File: config.mk
export PLATFORM = asap7
export DESIGN_NAME = sram_arbiter
export DESIGN_NICKNAME = d
export VERILOG_FILES = /design/src/rtl/sram_arbiter_pkg.sv /design/src/rtl/sram_arbiter_rr_arb2.sv /design/src/rtl/sram_arbiter.sv
export SDC_FILE = /design/constraint.sdc
export NUM_CORES = 1
export LEC_CHECK = 0
export ABC_AREA = 1
export CORE_MARGIN = 1.2
export CORE_UTILIZATION = 30
export CORNER = BC
export DETAILED_ROUTE_END_ITERATION = 8
export DONT_BUFFER_PORTS = 1
export PLACE_DENSITY_LB_ADDON = 0.1
export SYNTH_ARGS = -nofsm -noshare
export SYNTH_HDL_FRONTEND = slang
export SYNTH_HIERARCHICAL = 1
export SYNTH_MINIMUM_KEEP_SIZE = 0
export SYNTH_SLANG_ARGS = --single-unit
export TNS_END_PERCENT = 30
File: constraint.sdc
# times in ps, capacitances in fF
create_clock -name PCLK -period 215 [get_ports PCLK]
set_input_delay 0 -clock PCLK [delete_from_list [all_inputs] [get_ports PCLK]]
set_output_delay 0 -clock PCLK [all_outputs]
set_load 10 [all_outputs]
File: src/rtl/sram_arbiter_pkg.sv
// Shared definitions for the two-requester SRAM arbiter.
// No logic of its own; state encoding and requester count live here.
// Imported by sram_arbiter and rr_arb2.
package sram_arbiter_pkg;

  // Number of requesters sharing the SRAM port.
  localparam int NUM_REQ = 2;

  // Lock ownership state: nobody holds the SRAM, or requester 0/1 does.
  typedef enum logic [1:0] {
    IDLE = 2'd0,
    OWN0 = 2'd1,
    OWN1 = 2'd2
  } arb_state_t;

  // Index of the granted requester for a one-hot (or zero) grant vector.
  // Only meaningful when the grant vector is non-zero.
  function automatic logic gnt_idx(input logic [NUM_REQ-1:0] gnt);
    return gnt[1];
  endfunction

endpackage

File: src/rtl/sram_arbiter_rr_arb2.sv
// 2-way round-robin arbiter with lock-holder priority.
// Latency: purely combinational, request to grant in the same cycle.
// Backpressure: a losing requester simply sees no grant and must retry.
import sram_arbiter_pkg::*;

module rr_arb2 (
  input  logic [NUM_REQ-1:0] i_req,
  input  logic [NUM_REQ-1:0] i_hold,
  input  logic               i_last,
  output logic [NUM_REQ-1:0] o_gnt
);

  // Lock holder wins outright; a tie goes to whoever did not win last;
  // otherwise the sole requester (if any) is granted.
  always_comb begin
    o_gnt = '0;
    if (i_hold[0]) begin
      o_gnt = 2'b01;
    end else if (i_hold[1]) begin
      o_gnt = 2'b10;
    end else if (i_req == 2'b11) begin
      o_gnt = i_last ? 2'b01 : 2'b10;
    end else begin
      o_gnt = i_req;
    end
  end

endmodule

File: src/rtl/sram_arbiter.sv
// Shares one synchronous single-port SRAM between two requesters, with lock.
// Latency: grant 0 cycles after request, read data 1 cycle after grant.
// Backpressure: requests are not queued; an ungranted requester holds REQ.
import sram_arbiter_pkg::*;

module sram_arbiter #(
  parameter int ADDRWIDTH = 16
) (
  input  logic                 PCLK,
  input  logic                 PRESETn,
  // Requester 0
  input  logic                 REQ0,
  input  logic [ADDRWIDTH-3:0] ADDR0,
  input  logic [3:0]           WEN0,
  input  logic [31:0]          WDATA0,
  input  logic                 LOCK0,
  output logic                 GNT0,
  output logic                 RVALID0,
  output logic [31:0]          RDATA0,
  // Requester 1
  input  logic                 REQ1,
  input  logic [ADDRWIDTH-3:0] ADDR1,
  input  logic [3:0]           WEN1,
  input  logic [31:0]          WDATA1,
  input  logic                 LOCK1,
  output logic                 GNT1,
  output logic                 RVALID1,
  output logic [31:0]          RDATA1,
  // SRAM port
  input  logic [31:0]          SRAMRDATA,
  output logic [ADDRWIDTH-3:0] SRAMADDR,
  output logic [3:0]           SRAMWEN,
  output logic [31:0]          SRAMWDATA,
  output logic                 SRAMCS
);

  localparam int AW = ADDRWIDTH - 2;

  arb_state_t         r_state;
  arb_state_t         w_state_nxt;
  logic               r_last;
  logic               r_rd_pend;
  logic               r_rd_idx;

  logic [NUM_REQ-1:0] w_req;
  logic [NUM_REQ-1:0] w_hold;
  logic [NUM_REQ-1:0] w_arb_gnt;
  logic [NUM_REQ-1:0] w_gnt;
  logic               w_gnt_any;
  logic               w_rd_grant;
  logic               w_rv0;
  logic               w_rv1;

  assign w_req = {REQ1, REQ0};

  // The lock only keeps priority while its owner keeps both REQ and LOCK
  // high; dropping either hands the cycle back to round-robin at once.
  assign w_hold[0] = (r_state == OWN0) && REQ0 && LOCK0;
  assign w_hold[1] = (r_state == OWN1) && REQ1 && LOCK1;

  rr_arb2 u_arb (
    .i_req  (w_req),
    .i_hold (w_hold),
    .i_last (r_last),
    .o_gnt  (w_arb_gnt)
  );

  // Grants are suppressed during reset so every SRAM-side output reads zero.
  assign w_gnt     = w_arb_gnt & {NUM_REQ{PRESETn}};
  assign w_gnt_any = |w_gnt;
  assign GNT0      = w_gnt[0];
  assign GNT1      = w_gnt[1];

  // Chip select follows raw requests, even when nothing is granted.
  assign SRAMCS = REQ0 | REQ1;

  // Steer the granted requester onto the SRAM bus; idle bus is all zeros.
  always_comb begin
    SRAMADDR  = '0;
    SRAMWEN   = '0;
    SRAMWDATA = '0;
    if (w_gnt[0]) begin
      SRAMADDR  = ADDR0;
      SRAMWEN   = WEN0;
      SRAMWDATA = WDATA0;
    end else if (w_gnt[1]) begin
      SRAMADDR  = ADDR1;
      SRAMWEN   = WEN1;
      SRAMWDATA = WDATA1;
    end
  end

  assign w_rd_grant = w_gnt_any && (SRAMWEN == 4'd0);

  // Lock ownership register.
  always_ff @(posedge PCLK or negedge PRESETn) begin
    if (!PRESETn) begin
      r_state <= IDLE;
    end else begin
      r_state <= w_state_nxt;
    end
  end

  // Next-state: a grant with LOCK takes (or keeps) ownership; anything else
  // falls back to IDLE. The owner's own grant is guaranteed while it holds.
  always_comb begin
    w_state_nxt = IDLE;
    case (r_state)
      IDLE: begin
        if (w_gnt[0] && LOCK0) begin
          w_state_nxt = OWN0;
        end else if (w_gnt[1] && LOCK1) begin
          w_state_nxt = OWN1;
        end
      end
      OWN0: begin
        if (REQ0 && LOCK0) begin
          w_state_nxt = OWN0;
        end else if (w_gnt[1] && LOCK1) begin
          w_state_nxt = OWN1;
        end
      end
      OWN1: begin
        if (REQ1 && LOCK1) begin
          w_state_nxt = OWN1;
        end else if (w_gnt[0] && LOCK0) begin
          w_state_nxt = OWN0;
        end
      end
      default: w_state_nxt = IDLE;
    endcase
  end

  // Remember the last winner for round-robin; reset value favours req 0.
  always_ff @(posedge PCLK or negedge PRESETn) begin
    if (!PRESETn) begin
      r_last <= 1'b1;
    end else if (w_gnt_any) begin
      r_last <= gnt_idx(w_gnt);
    end
  end

  // Track a read issued this cycle so its data is routed back next cycle.
  always_ff @(posedge PCLK or negedge PRESETn) begin
    if (!PRESETn) begin
      r_rd_pend <= 1'b0;
      r_rd_idx  <= 1'b0;
    end else begin
      r_rd_pend <= w_rd_grant;
      if (w_rd_grant) begin
        r_rd_idx <= gnt_idx(w_gnt);
      end
    end
  end

  // Only the requester that issued the read sees data; the other reads zero.
  assign w_rv0   = r_rd_pend && !r_rd_idx;
  assign w_rv1   = r_rd_pend &&  r_rd_idx;
  assign RVALID0 = w_rv0;
  assign RVALID1 = w_rv1;
  assign RDATA0  = w_rv0 ? SRAMRDATA : 32'd0;
  assign RDATA1  = w_rv1 ? SRAMRDATA : 32'd0;

endmodule
=== After elaboration in Yosys (flattened, before gate mapping) ===
Cells that the tools add are included.

* Flip-flop bits (word level): 5
* Input bits: 138
* Output and inout bits: 119

* Eq/ne operators: 3
* Multiplexer cells: 18
* Bitwise logic cells: 2
* Reductions and logical operators: 15

{| class="wikitable"
|+ Operators by type and width
! kind !! count
|-
| two-way mux 32 bit || 4
|-
| two-way mux 14 bit || 2
|-
| two-way mux 2 bit || 8
|-
| logical AND 1 bit || 11
|-
| two-way mux 4 bit || 2
|-
| one-hot mux 2 bit (3 select lines) || 1
|-
| equality test 2 bit, second input constant || 2
|-
| zero test 4 bit || 1
|-
| AND 2 bit || 1
|-
| equality test 2 x 1 -> 1 bit, second input constant || 1
|-
| zero test 2 bit || 1
|-
| OR reduction 2 bit || 1
|-
| zero test 1 bit || 1
|-
| two-way mux 1 bit || 1
|-
| OR 1 bit || 1
|}

=== Logic depth before layout (Yosys ltp) ===
Gate-level depths: netlist of the first run.

* Depth in word-level cells: 10
* Mapped depth: 14
* Depth with buffers taken out: 13

=== Cells and area by module ===
Netlist of the first run, hierarchy kept.

{| class="wikitable"
|+ Modules (own cells, without submodules)
! module !! times used !! cells an instance !! area an instance (sq um) !! seq. area each (sq um)
|-
| sram_arbiter || 1 || 240 || 22.657 || 1.895
|-
| rr_arb2 || 1 || 10 || 0.831 || 0.000
|}

=== Worst setup path before layout of the first run ===
No wires, ideal clock.

* Kind: register to register
* Start: reg r_state[1]
* End: reg r_rd_idx
* Arrival: 239.5 ps
* Data required time: 200.1 ps
* Setup slack: -39.4 ps
* Stages on the path, launching flop included: 15
* Path buffers: 1
* Period minus slack after synthesis: 254.4 ps
* Cells stage by stage: DFFASRHQNx1 > INVx1 > AND3x1 > AND2x2 > INVx3 > OAI21x1 > OAI21x1 > BUFx6f > INVx3 > NAND2x1 > OAI22x1 > NOR2x2 > INVx2 > OAI21x1 > NAND2x2

* Elaborated cells on any way between the ends: 14

{| class="wikitable"
|+ RTL lines
! what !! RTL line !! text
|-
| start: declaration || sram_arbiter.sv:39 || <nowiki>arb_state_t r_state;</nowiki>
|-
| start signal: assignment || sram_arbiter.sv:100 || <nowiki>r_state <= w_state_nxt;</nowiki>
|-
| equality test 2 bit || sram_arbiter.sv:59 || <nowiki>assign w_hold[1] = (r_state == OWN1) && REQ1 && LOCK1;</nowiki>
|-
| logical AND 1 bit (2 in a row) || sram_arbiter.sv:59 ||
|-
| via w_hold[1] || sram_arbiter.sv:46 || <nowiki>logic [NUM_REQ-1:0] w_hold;</nowiki>
|-
| two-way mux 2 bit || sram_arbiter_rr_arb2.sv:19 || <nowiki>end else if (i_hold[1]) begin</nowiki>
|-
| two-way mux 2 bit || sram_arbiter_rr_arb2.sv:17 || <nowiki>if (i_hold[0]) begin</nowiki>
|-
| via w_arb_gnt[0] || sram_arbiter.sv:47 || <nowiki>logic [NUM_REQ-1:0] w_arb_gnt;</nowiki>
|-
| AND 2 bit || sram_arbiter.sv:69 || <nowiki>assign w_gnt = w_arb_gnt & {NUM_REQ{PRESETn}};</nowiki>
|-
| two-way mux 4 bit || sram_arbiter.sv:82 || <nowiki>if (w_gnt[0]) begin</nowiki>
|-
| via SRAMWEN[1] || sram_arbiter.sv:32 || <nowiki>output logic [3:0] SRAMWEN,</nowiki>
|-
| zero test 4 bit || sram_arbiter.sv:93 || <nowiki>assign w_rd_grant = w_gnt_any && (SRAMWEN == 4'd0);</nowiki>
|-
| logical AND 1 bit || sram_arbiter.sv:93 ||
|-
| end signal: assignment || sram_arbiter.sv:151 || <nowiki>r_rd_idx <= gnt_idx(w_gnt);</nowiki>
|-
| end: declaration || sram_arbiter.sv:43 || <nowiki>logic r_rd_idx;</nowiki>
|}

The timed path passes the listed nets, and every way through them passes these cells.
A chain may end at the register's enable or synchronous reset.

=== Worst setup path after layout of the first run ===
* Start: reg r_state[1]
* End: out SRAMWDATA[17]

* Elaborated cells on any way between the ends: 11

{| class="wikitable"
|+ RTL lines
! what !! RTL line !! text
|-
| equality test 2 bit || sram_arbiter.sv:59 ||
|-
| logical AND 1 bit (2 in a row) || sram_arbiter.sv:59 ||
|-
| via w_hold[1] || sram_arbiter.sv:46 ||
|-
| two-way mux 2 bit || sram_arbiter_rr_arb2.sv:19 ||
|-
| two-way mux 2 bit || sram_arbiter_rr_arb2.sv:17 ||
|-
| via w_arb_gnt[0] || sram_arbiter.sv:47 ||
|-
| AND 2 bit || sram_arbiter.sv:69 ||
|-
| two-way mux 32 bit || sram_arbiter.sv:82 ||
|-
| end: declaration || sram_arbiter.sv:33 || <nowiki>output logic [31:0] SRAMWDATA,</nowiki>
|}

The timed path passes the listed nets, and every way through them passes these cells.

==> flow_summary.yaml, run 1 <==
route:
  vias: 2608
  viasPerCell: 7.05
  wl_m4_um: 169
  drt_wl_total_um: 945
  drt_iter0_markers: 34
  drc_errors: 0
  routedWlPerCell_um: 2.55
  m2_length_um: 270
  wl_m3_um: 347
  ant_nets: 0
  drtPass1Iterations: 2
cts:
  cts.sinks: 5
  clk_latency_ps: 27
  cts-root-buf: "BUFx2"
  clkTransAtPathRegs_ps: 10
  numCtsBuffers: 3
  ctsHoldBuffers: 5
  cts_tree: "done"
  clockBufferDepth: 2
  htreeDepth: 1
floorplan:
  fp.dieArea_sq_um: 127
  initial_core_util_pct: 30.9
  core_area_sq_um: 76.0
  row_count: 32
  pin_count: 257
  die_h_um: 11.2
  die_width_um: 11.2
placement:
  dpl_worst_slack_ps: -5.91
  numPortBuffers: 0
  gp_congestion: 0.542
  dpl.hpwl_um: 813
layout:
  finalNetCount: 445
  syn2layout_area_growth_pct: 42.7
  drive_gt1_share_pct: 45.1
  utilization_pct: 44.1
  antenna_cells: 0
sta:
  final-hold-violation-count: 2
  fin_crit_sh_pct: 110
  setup_slack_ps: -21.8
  worst_pin_slew_ps: 137
  min_period_ps: 237
  clock.fmax_mhz: 4220
  rsz0062_at_grt: "yes"
  finalMaxSlewViolations: 0
  holdWs_ps: -13.1
  slew_headroom_pct: 57.3
  skew_ps: 1.33
  finalSetupTns_ps: -990
  setup_violations: 54
synthesis:
  syn_inst: 250
  synth.most_common_cell: "AND3x1"
  synth_area_leaders: "AND3x1 30%, AO21x1 18%, AND2x2 12%, DFFASRHQNx1 8.1%, BUFx2 6.5%"
  synth_top_area_share_pct: 29.8
  synthArstFlopShare_pct: 100
  syn_area_sq_um: 23.5
  synth_top_area_cell: "AND3x1"
  syn_avg_cell_area_sq_um: 0.0940
  yosys_warnings: 33
  synth_seq_cells: 5
  synthDistinctLibCells: 24
  synth_top_flop_cell: "DFFASRHQNx1"
  synth_common_cells: "80 x AND3x1, 47 x AO21x1, 33 x AND2x2"
  yosysSeqAreaShare_pct: 8.07
global_routing:
  grt_overflow: 0
  track_usage_pct: 7.99
  grt_max_degree: 34
  grt_pass1_wl_um: 1300
  grt_pass1_vias: 2557
power:
  p_int_mw: 0.240
  power_frac_comb_pct: 87.9
  switching_share_pct: 63.0
  p_per_area_mw_per_mm2: 19400
  peakVddDrop_v: 0.00280
  p_leak_nw: 25.6
  switchingPower_mw: 0.410
  seq_power_share_pct: 6.0
  pwr-share-clk_pct: 6.1
status:
  status: "finished with violations"
  failed_checks: "negative hold slack, negative setup slack"
setup_path:
  crit_fanout: 8
  worstPathRequired_ps: 215
  crit_path_start_kind: "flip-flop"
  crit_path_end_kind: "primary output"
  critical_path_class: "flip-flop to primary output"
  arrival_ps: 237
run:
  maxCapViolCount: 0
min_path:
  hp-class: "input pin to flip-flop"
[layout make-up]
type	count	area [sq um]
fillers	441	42.5
clock buffers	4	0.292
inverters	20	1.04
repair buffers	75	9.49
flip-flops and latches	5	1.90
multi-input cells	197	18.7
tie cells	5	0.219
well taps	64	1.87
[stage by stage]
step,total power [mW],instances,area [sq um]
detailed placement,0.590,352,31.5
CTS,0.653,369,33.4
floorplan,0.500,254,24.3
finish,0.650,370,33.5
global placement,0.589,352,31.5
global route,0.668,370,33.5
[metal layers]
layer | vias to the layer above | GRT usage (%) | part of all wire (%)
M5 | 0 | 6.55 | 17
M3 | 302 | 13.5 | 37
M2 | 1196 | 14.7 | 29
M1 | 959 | - | -
M4 | 151 | 5.27 | 18
M7 | - | 0 | 0
M6 | 0 | 0 | 0
[power by group through the flow]
stage	Combinational (mW)	Clock, mW	Sequential (mW)
2_1_floorplan	0.461	0	0.0387
3_3_place_gp	0.549	0	0.0399
3_5_place_dp	0.550	0	0.0399
4_1_cts	0.573	0.0408	0.0394
5_1_grt	0.586	0.0426	0.0397
6_report	0.572	0.0396	0.0393
[sequential cells by signal (all words and copies together) (netlist names)]
| name | count |
|---|---|
| r_state | 2 |
| r_rd_pend | 1 |
| r_rd_idx | 1 |
| r_last | 1 |
[final timing paths]
kind | from | to | slack, ps | cells past startpoint
max | r_state[1]$_DFF_PN0_ | SRAMWDATA[17] | -22 | 12
min | LOCK0 | r_state[1]$_DFF_PN0_ | -13 | 2
max reg2reg | r_state[1]$_DFF_PN0_ | r_rd_idx$_DFFE_PN0P_ | -18 | 14
min reg2reg | r_last$_DFFE_PN1P_ | r_last$_DFFE_PN1P_ | 53 | 2
max in group asynchronous | PRESETn | r_last$_DFFE_PN1P_ | 191 | 4
min in group asynchronous | PRESETn | r_state[1]$_DFF_PN0_ | 3 | 4
[cells by family after synthesis]
kind of cell	Yosys count	share of synthesized area [%]
compound gates	59	24.2
simple gates	138	53.9
other cells	1	0.186
flops	5	8.07
buf+inv	47	13.6
[cells in the final DEF, fill, tap and decap left out, drive strengths merged]
| cell | count |
|---|---|
| AO21 | 47 |
| AOI211 | 1 |
| TIEHI | 5 |
| OAI21 | 4 |
| AO32 | 1 |
| AOI21 | 2 |
| NAND2 | 10 |
| AND3 | 80 |
| DFFASRHQN | 5 |
| OR2 | 1 |
| BUF | 79 |
| INV | 20 |
| OAI22 | 4 |
| AND2 | 34 |
| NOR2 | 8 |
| NAND3 | 5 |
[timing repair]
action,4_1_cts,5_1_grt
hold endpoints to repair,8,2
gates cloned,2,0
pin swaps,18,9
setup buffers,6,1
setup endpoints to repair,54,56
gates resized for setup,17,1
[critical path, stage by stage (launching register included)]
cell	delay (ps)
DFFASRHQNx1	45
INVx2	10
AND3x4	20
AND2x4	15
INVx3	5
OAI21x1	5
OAI21x1	15
BUFx6f	17
NAND2x2	10
INVx4	11
BUFx6f	17
AO21x1	18
BUFx6f	17
(Power assumes the default switching activity.)
==> run 2: changes to the inputs <==
Settings changed: BUFFER_PORTS_ARGS set to -buffer_cell BUFx2_ASAP7_75t_R, DONT_BUFFER_PORTS 1 to not set.
==> run 2 against run 1 <==
  * The flow finishes with violations (negative setup slack)
  * Global-route usage increased by 2.1 points
  * Critical path type unchanged
  * Via count increased by 35%
  * Combinational power increased by 21%
  * Largest power group unchanged
  * Die area unchanged
  * Sequential share of layout area decreased by 1.9 points
  * First-iteration DRC count increased to 2.5 times the previous value
  * Utilization increased by 22 points
  * Critical endpoint is now SRAMWDATA[27]
  * Clock power decreased by 3%
==> flow_summary.yaml, run 2 (synthesis gave the netlist of run 1 again) <==
status:
  status: "finished with violations"
  failed_checks: "negative setup slack"
layout:
  drive_gt1_share_pct: 67.9
  syn2layout_area_growth_pct: 114
  largest-register: "r_state"
  final_common_cell: "BUFx2"
  mostFrequentLayoutCells: "211 x BUFx2, 79 x AND3x1, 57 x BUFx6f"
  largest_register_ffs: 2
  finalNetCount: 662
  antenna_cells: 0
setup_path:
  critical_path_class: "flip-flop to primary output"
  worstPathRequired_ps: 215
  crit_path_end_kind: "primary output"
  crit_fanout: 15
  arrival_ps: 237
  crit_path_start_kind: "flip-flop"
sta:
  skew_ps: 0.928
  finalSetupTns_ps: -1029
  fin_crit_sh_pct: 110
  setup_violations: 54
  worst_pin_slew_ps: 66.1
  rsz0062_at_grt: "yes"
  slew_headroom_pct: 79.4
  setup_slack_ps: -22.0
  finalMaxSlewViolations: 0
  final-hold-violation-count: 0
  clock.fmax_mhz: 4220
  min_period_ps: 237
route:
  wl_m3_um: 474
  drt_iter0_markers: 86
  routedWlPerCell_um: 1.94
  drc_errors: 0
  ant_nets: 0
  drt_wl_total_um: 1140
  m2_length_um: 357
  wl_m4_um: 163
  drtPass1Iterations: 3
  vias: 3512
  viasPerCell: 5.98
global_routing:
  grt_pass1_wl_um: 1660
  grt_overflow: 0
  grt_max_degree: 34
  track_usage_pct: 10.1
  grt_pass1_vias: 3449
cts:
  clkTransAtPathRegs_ps: 9
  clockBufferDepth: 2
  cts_tree: "done"
  clk_latency_ps: 26
  numCtsBuffers: 3
  cts.sinks: 5
  cts-root-buf: "BUFx2"
  htreeDepth: 1
placement:
  gp_congestion: 0.567
  numPortBuffers: 256
  dpl_worst_slack_ps: -5.79
  dpl.hpwl_um: 969
floorplan:
  initial_core_util_pct: 30.9
  die_width_um: 11.2
  core_area_sq_um: 76.0
  fp.dieArea_sq_um: 127
  die_h_um: 11.2
  row_count: 32
  pin_count: 257
power:
  seq_power_share_pct: 5.1
  pwr-share-clk_pct: 5.0
  switching_share_pct: 57.2
  switchingPower_mw: 0.440
  power_frac_comb_pct: 89.9
  p_int_mw: 0.329
  p_leak_nw: 37.7
  p_per_area_mw_per_mm2: 15300
  peakVddDrop_v: 0.00389
min_path:
  hp-class: "input pin to flip-flop"
run:
  maxCapViolCount: 0
==> run 2: path summary, 6_finish.rpt <==
| path | slack [ps] | from | end | cells past startpoint |
|---|---|---|---|---|
| max in group asynchronous | 186 | PRESETn | r_last$_DFFE_PN1P_ | 3 |
| worst max-delay path | -22 | r_state[1]$_DFF_PN0_ | SRAMWDATA[27] | 12 |
| worst max register to register | -21 | r_state[1]$_DFF_PN0_ | r_rd_idx$_DFFE_PN0P_ | 14 |
| worst min-delay path | 4 | LOCK1 | r_state[1]$_DFF_PN0_ | 3 |
| min in group asynchronous | 5 | PRESETn | r_state[0]$_DFF_PN0_ | 3 |
| worst min register to register | 53 | r_last$_DFFE_PN1P_ | r_last$_DFFE_PN1P_ | 2 |
==> run 2: worst max-delay path, cell delays in order, from the launching register on <==
cell and delay, ps:
DFFASRHQNx1 44, INVx2 10, AND3x4 20, AND2x4 15
INVx3 5, OAI21x1 5, OAI21x1 15, BUFx6f 17
NAND2x2 9, INVx3 11, BUFx6f 18, AO21x2 20
BUFx6f 16
==> run 2: power groups by stage <==
| stage | Combinational (mW) | Sequential, mW | Clock (mW) |
|---|---|---|---|
| 6_report | 0.692 | 0.0391 | 0.0383 |
| 4_1_cts | 0.687 | 0.0392 | 0.0391 |
| 2_1_floorplan | 0.461 | 0.0387 | 0 |
| 3_5_place_dp | 0.615 | 0.0397 | 0 |
| 3_3_place_gp | 0.614 | 0.0395 | 0 |
| 5_1_grt | 0.711 | 0.0396 | 0.0419 |
==> run 2: layer usage <==
layer | track usage [%] | share of wire, % | vias up
M1 | - | - | 1394
M2 | 19.7 | 31 | 1630
M3 | 19.0 | 42 | 331
M4 | 5.07 | 14 | 157
M5 | 6.12 | 12 | 0
M6 | 0 | 0 | 0
M7 | 0 | 0 | -
==> run 2: repair_timing <==
item / 4_1_cts / 5_1_grt
cloned: 2 / 0
gates resized for setup: 153 / 4
endpoints found under the hold margin: 6 / 0
setup buffers: 3 / 3
hold buffers: 3 / 0
pin swaps: 5 / 7
endpoints found under the setup margin: 53 / 55
==> run 2: layout make-up <==
| class | instances | area, sq um |
|---|---|---|
| Clock buffer | 4 | 0.292 |
| Fill cell | 455 | 25.9 |
| Inverter | 20 | 1.02 |
| Multi-Input combinational cell | 198 | 18.8 |
| Sequential cell | 5 | 1.90 |
| Tap cell | 64 | 1.87 |
| Tie cell | 5 | 0.219 |
| Timing Repair Buffer | 291 | 26.1 |
==> run 2: per-stage QoR <==
step                hold WS (ps)  cell area, sq um  power [mW]  util [%]  cells
finish                      4.02              50.2       0.769      66.0    587
CTS                         3.35              49.8       0.765      65.5    584
detailed placement          4.77              45.0       0.655      59.2    572
global route                3.08              50.2       0.792      66.0    587
floorplan                  -25.8              24.3       0.500         -    254
global placement            4.63              45.0       0.653      59.2    572
==> run 3: changes to the inputs <==
Clock period 215 ps to 260 ps, I/O delays scaled along.
==> run 3 against run 2 <==
  * Power shrank 20%
  * The flow now finishes without violations
  * Setup slack gained 30 ps
  * Combinational power shrank 23%
  * Critical path type unchanged
  * Critical path depth shrank 1
  * Highest routed layer unchanged
  * Global-route usage shrank 0.22 points
==> flow_summary.yaml, run 3 (synthesis gave the netlist of run 1 again) <==
setup_path:
  critPathMaxStageDelay_ps: 45
  crit_fanout: 30
  crit_path_end_kind: "primary output"
  crit_path_start_kind: "flip-flop"
  critical_path_class: "flip-flop to primary output"
  cp_num_cells: 11
  critical_path.top_delay_family: "buffers and inverters"
  path_cells: "INVx2 -> AND3x4 -> AND2x4 -> INVx3 -> OAI21x1 -> OAI21x1 -> INVx3 -> BUFx12f -> AND3x1 -> AO21x1 -> BUFx6f"
  r2r_cells: 13
  cpMaxStageDelayCell: "DFFASRHQNx1"
  path_buf_inv: 5
  worstPathRequired_ps: 260
  arrival_ps: 252
cts:
  cts-root-buf: "BUFx2"
  cts.sinks: 5
  htreeDepth: 1
  clkTransAtPathRegs_ps: 10
  numCtsBuffers: 3
  clk_latency_ps: 27
  clockBufferDepth: 2
  cts_tree: "done"
layout:
  design_area_sq_um: 46.5
  drive_gt1_share_pct: 63.9
  largest_register_ffs: 2
  finalNonFillerCells: 566
  finalNetCount: 641
  largest-register: "r_state"
  mostFrequentLayoutCells: "217 x BUFx2, 79 x AND3x1, 47 x AO21x1"
  final_common_cell: "BUFx2"
  antenna_cells: 0
  utilization_pct: 61.2
  syn2layout_area_growth_pct: 98.1
sta:
  setup_slack_ps: 7.95
  holdWs_ps: 2.55
  clock.fmax_mhz: 3970
  finalMaxSlewViolations: 0
  min_period_ps: 252
  final-hold-violation-count: 0
  skew_ps: 1.19
  finalSetupTns_ps: 0
  setup_violations: 0
  fin_crit_sh_pct: 96.9
  rsz0062_at_grt: "yes"
  slew_headroom_pct: 54.2
  worst_pin_slew_ps: 147
floorplan:
  die_h_um: 11.2
  fp.dieArea_sq_um: 127
  pin_count: 257
  row_count: 32
  die_width_um: 11.2
  core_area_sq_um: 76.0
  initial_core_util_pct: 30.9
global_routing:
  grt_max_degree: 34
  track_usage_pct: 9.90
  grt_overflow: 0
  grt_pass1_wl_um: 1630
  grt_pass1_vias: 3335
status:
  status: "finished clean"
run:
  maxCapViolCount: 0
route:
  drc_errors: 0
  drt_wl_total_um: 1140
  routedWlPerCell_um: 2.01
  viasPerCell: 6.05
  ant_nets: 0
  drtPass1Iterations: 3
  drt_iter0_markers: 104
  vias: 3427
placement:
  gp_congestion: 0.574
  dpl_worst_slack_ps: 6.07
  dpl.hpwl_um: 939
  dp_cells: 553
  numPortBuffers: 256
  place_area_sq_um: 42.5
power:
  p_leak_nw: 33.5
  p_per_area_mw_per_mm2: 13300
  finalPower_mw: 0.618
  peakVddDrop_v: 0.00303
min_path:
  hp-class: "input pin to flip-flop"
  whs_path_depth: 3
==> run 3: cell types whose count changed in the layout (fill, tap and decap cells not counted), moves of 2 or more <==
cell and delta:
AO21x1 +13, BUFx6f -30, AO21x2 -13, BUFx2 +6, AND2x6 +2, BUFx3 +2
==> run 3: cell type report <==
class | count | area [sq um]
Clock buffer | 4 | 0.452
Fill cell | 473 | 29.5
Inverter | 20 | 1.01
Multi-Input combinational cell | 198 | 18.7
Sequential cell | 5 | 1.90
Tap cell | 64 | 1.87
Tie cell | 5 | 0.219
Timing Repair Buffer | 270 | 22.4
==> run 3: what timing repair did <==
item	in CTS	in global routing
hold endpoints to repair	6	0
gates resized for setup	50	63
endpoints found under the setup margin	48	47
hold buffers	4	0
setup buffers	3	1
cloned	1	0
pin swaps	2	1
==> run 3: report_power, final <==
group / switching, mW / internal (mW)
logic: 0.341 / 0.189
clock network: 0.0135 / 0.0410
registers: 0.00390 / 0.0289
==> run 3: final timing paths <==
| check | slack [ps] | start | endpoint |
|---|---|---|---|
| min reg2reg | 54 | r_last$_DFFE_PN1P_ | r_last$_DFFE_PN1P_ |
| max | 8 | r_state[1]$_DFF_PN0_ | SRAMWDATA[11] |
| min | 3 | LOCK1 | r_state[1]$_DFF_PN0_ |
| min in group asynchronous | 4 | PRESETn | r_state[1]$_DFF_PN0_ |
| max in group asynchronous | 230 | PRESETn | r_last$_DFFE_PN1P_ |
| max reg2reg | 18 | r_state[0]$_DFF_PN0_ | r_rd_idx$_DFFE_PN0P_ |
==> run 3: worst register-to-register path, delay by kind of cell, from the launching register on <==
kind            cells  stage delay, ps
compound gates      3              43
buf+inv             5              68
flops               1              52
simple gates        5              65
==> run 3: routing by layer <==
layer | wire, um | GRT usage, % | up-vias | share of wire [%]
M7 | 0 | 0 | - | 0
M6 | 0 | 0 | 0 | 0
M5 | 147 | 6.42 | 0 | 13
M4 | 146 | 4.62 | 153 | 13
M3 | 476 | 18.4 | 309 | 42
M2 | 365 | 19.3 | 1613 | 32
M1 | - | - | 1352 | -
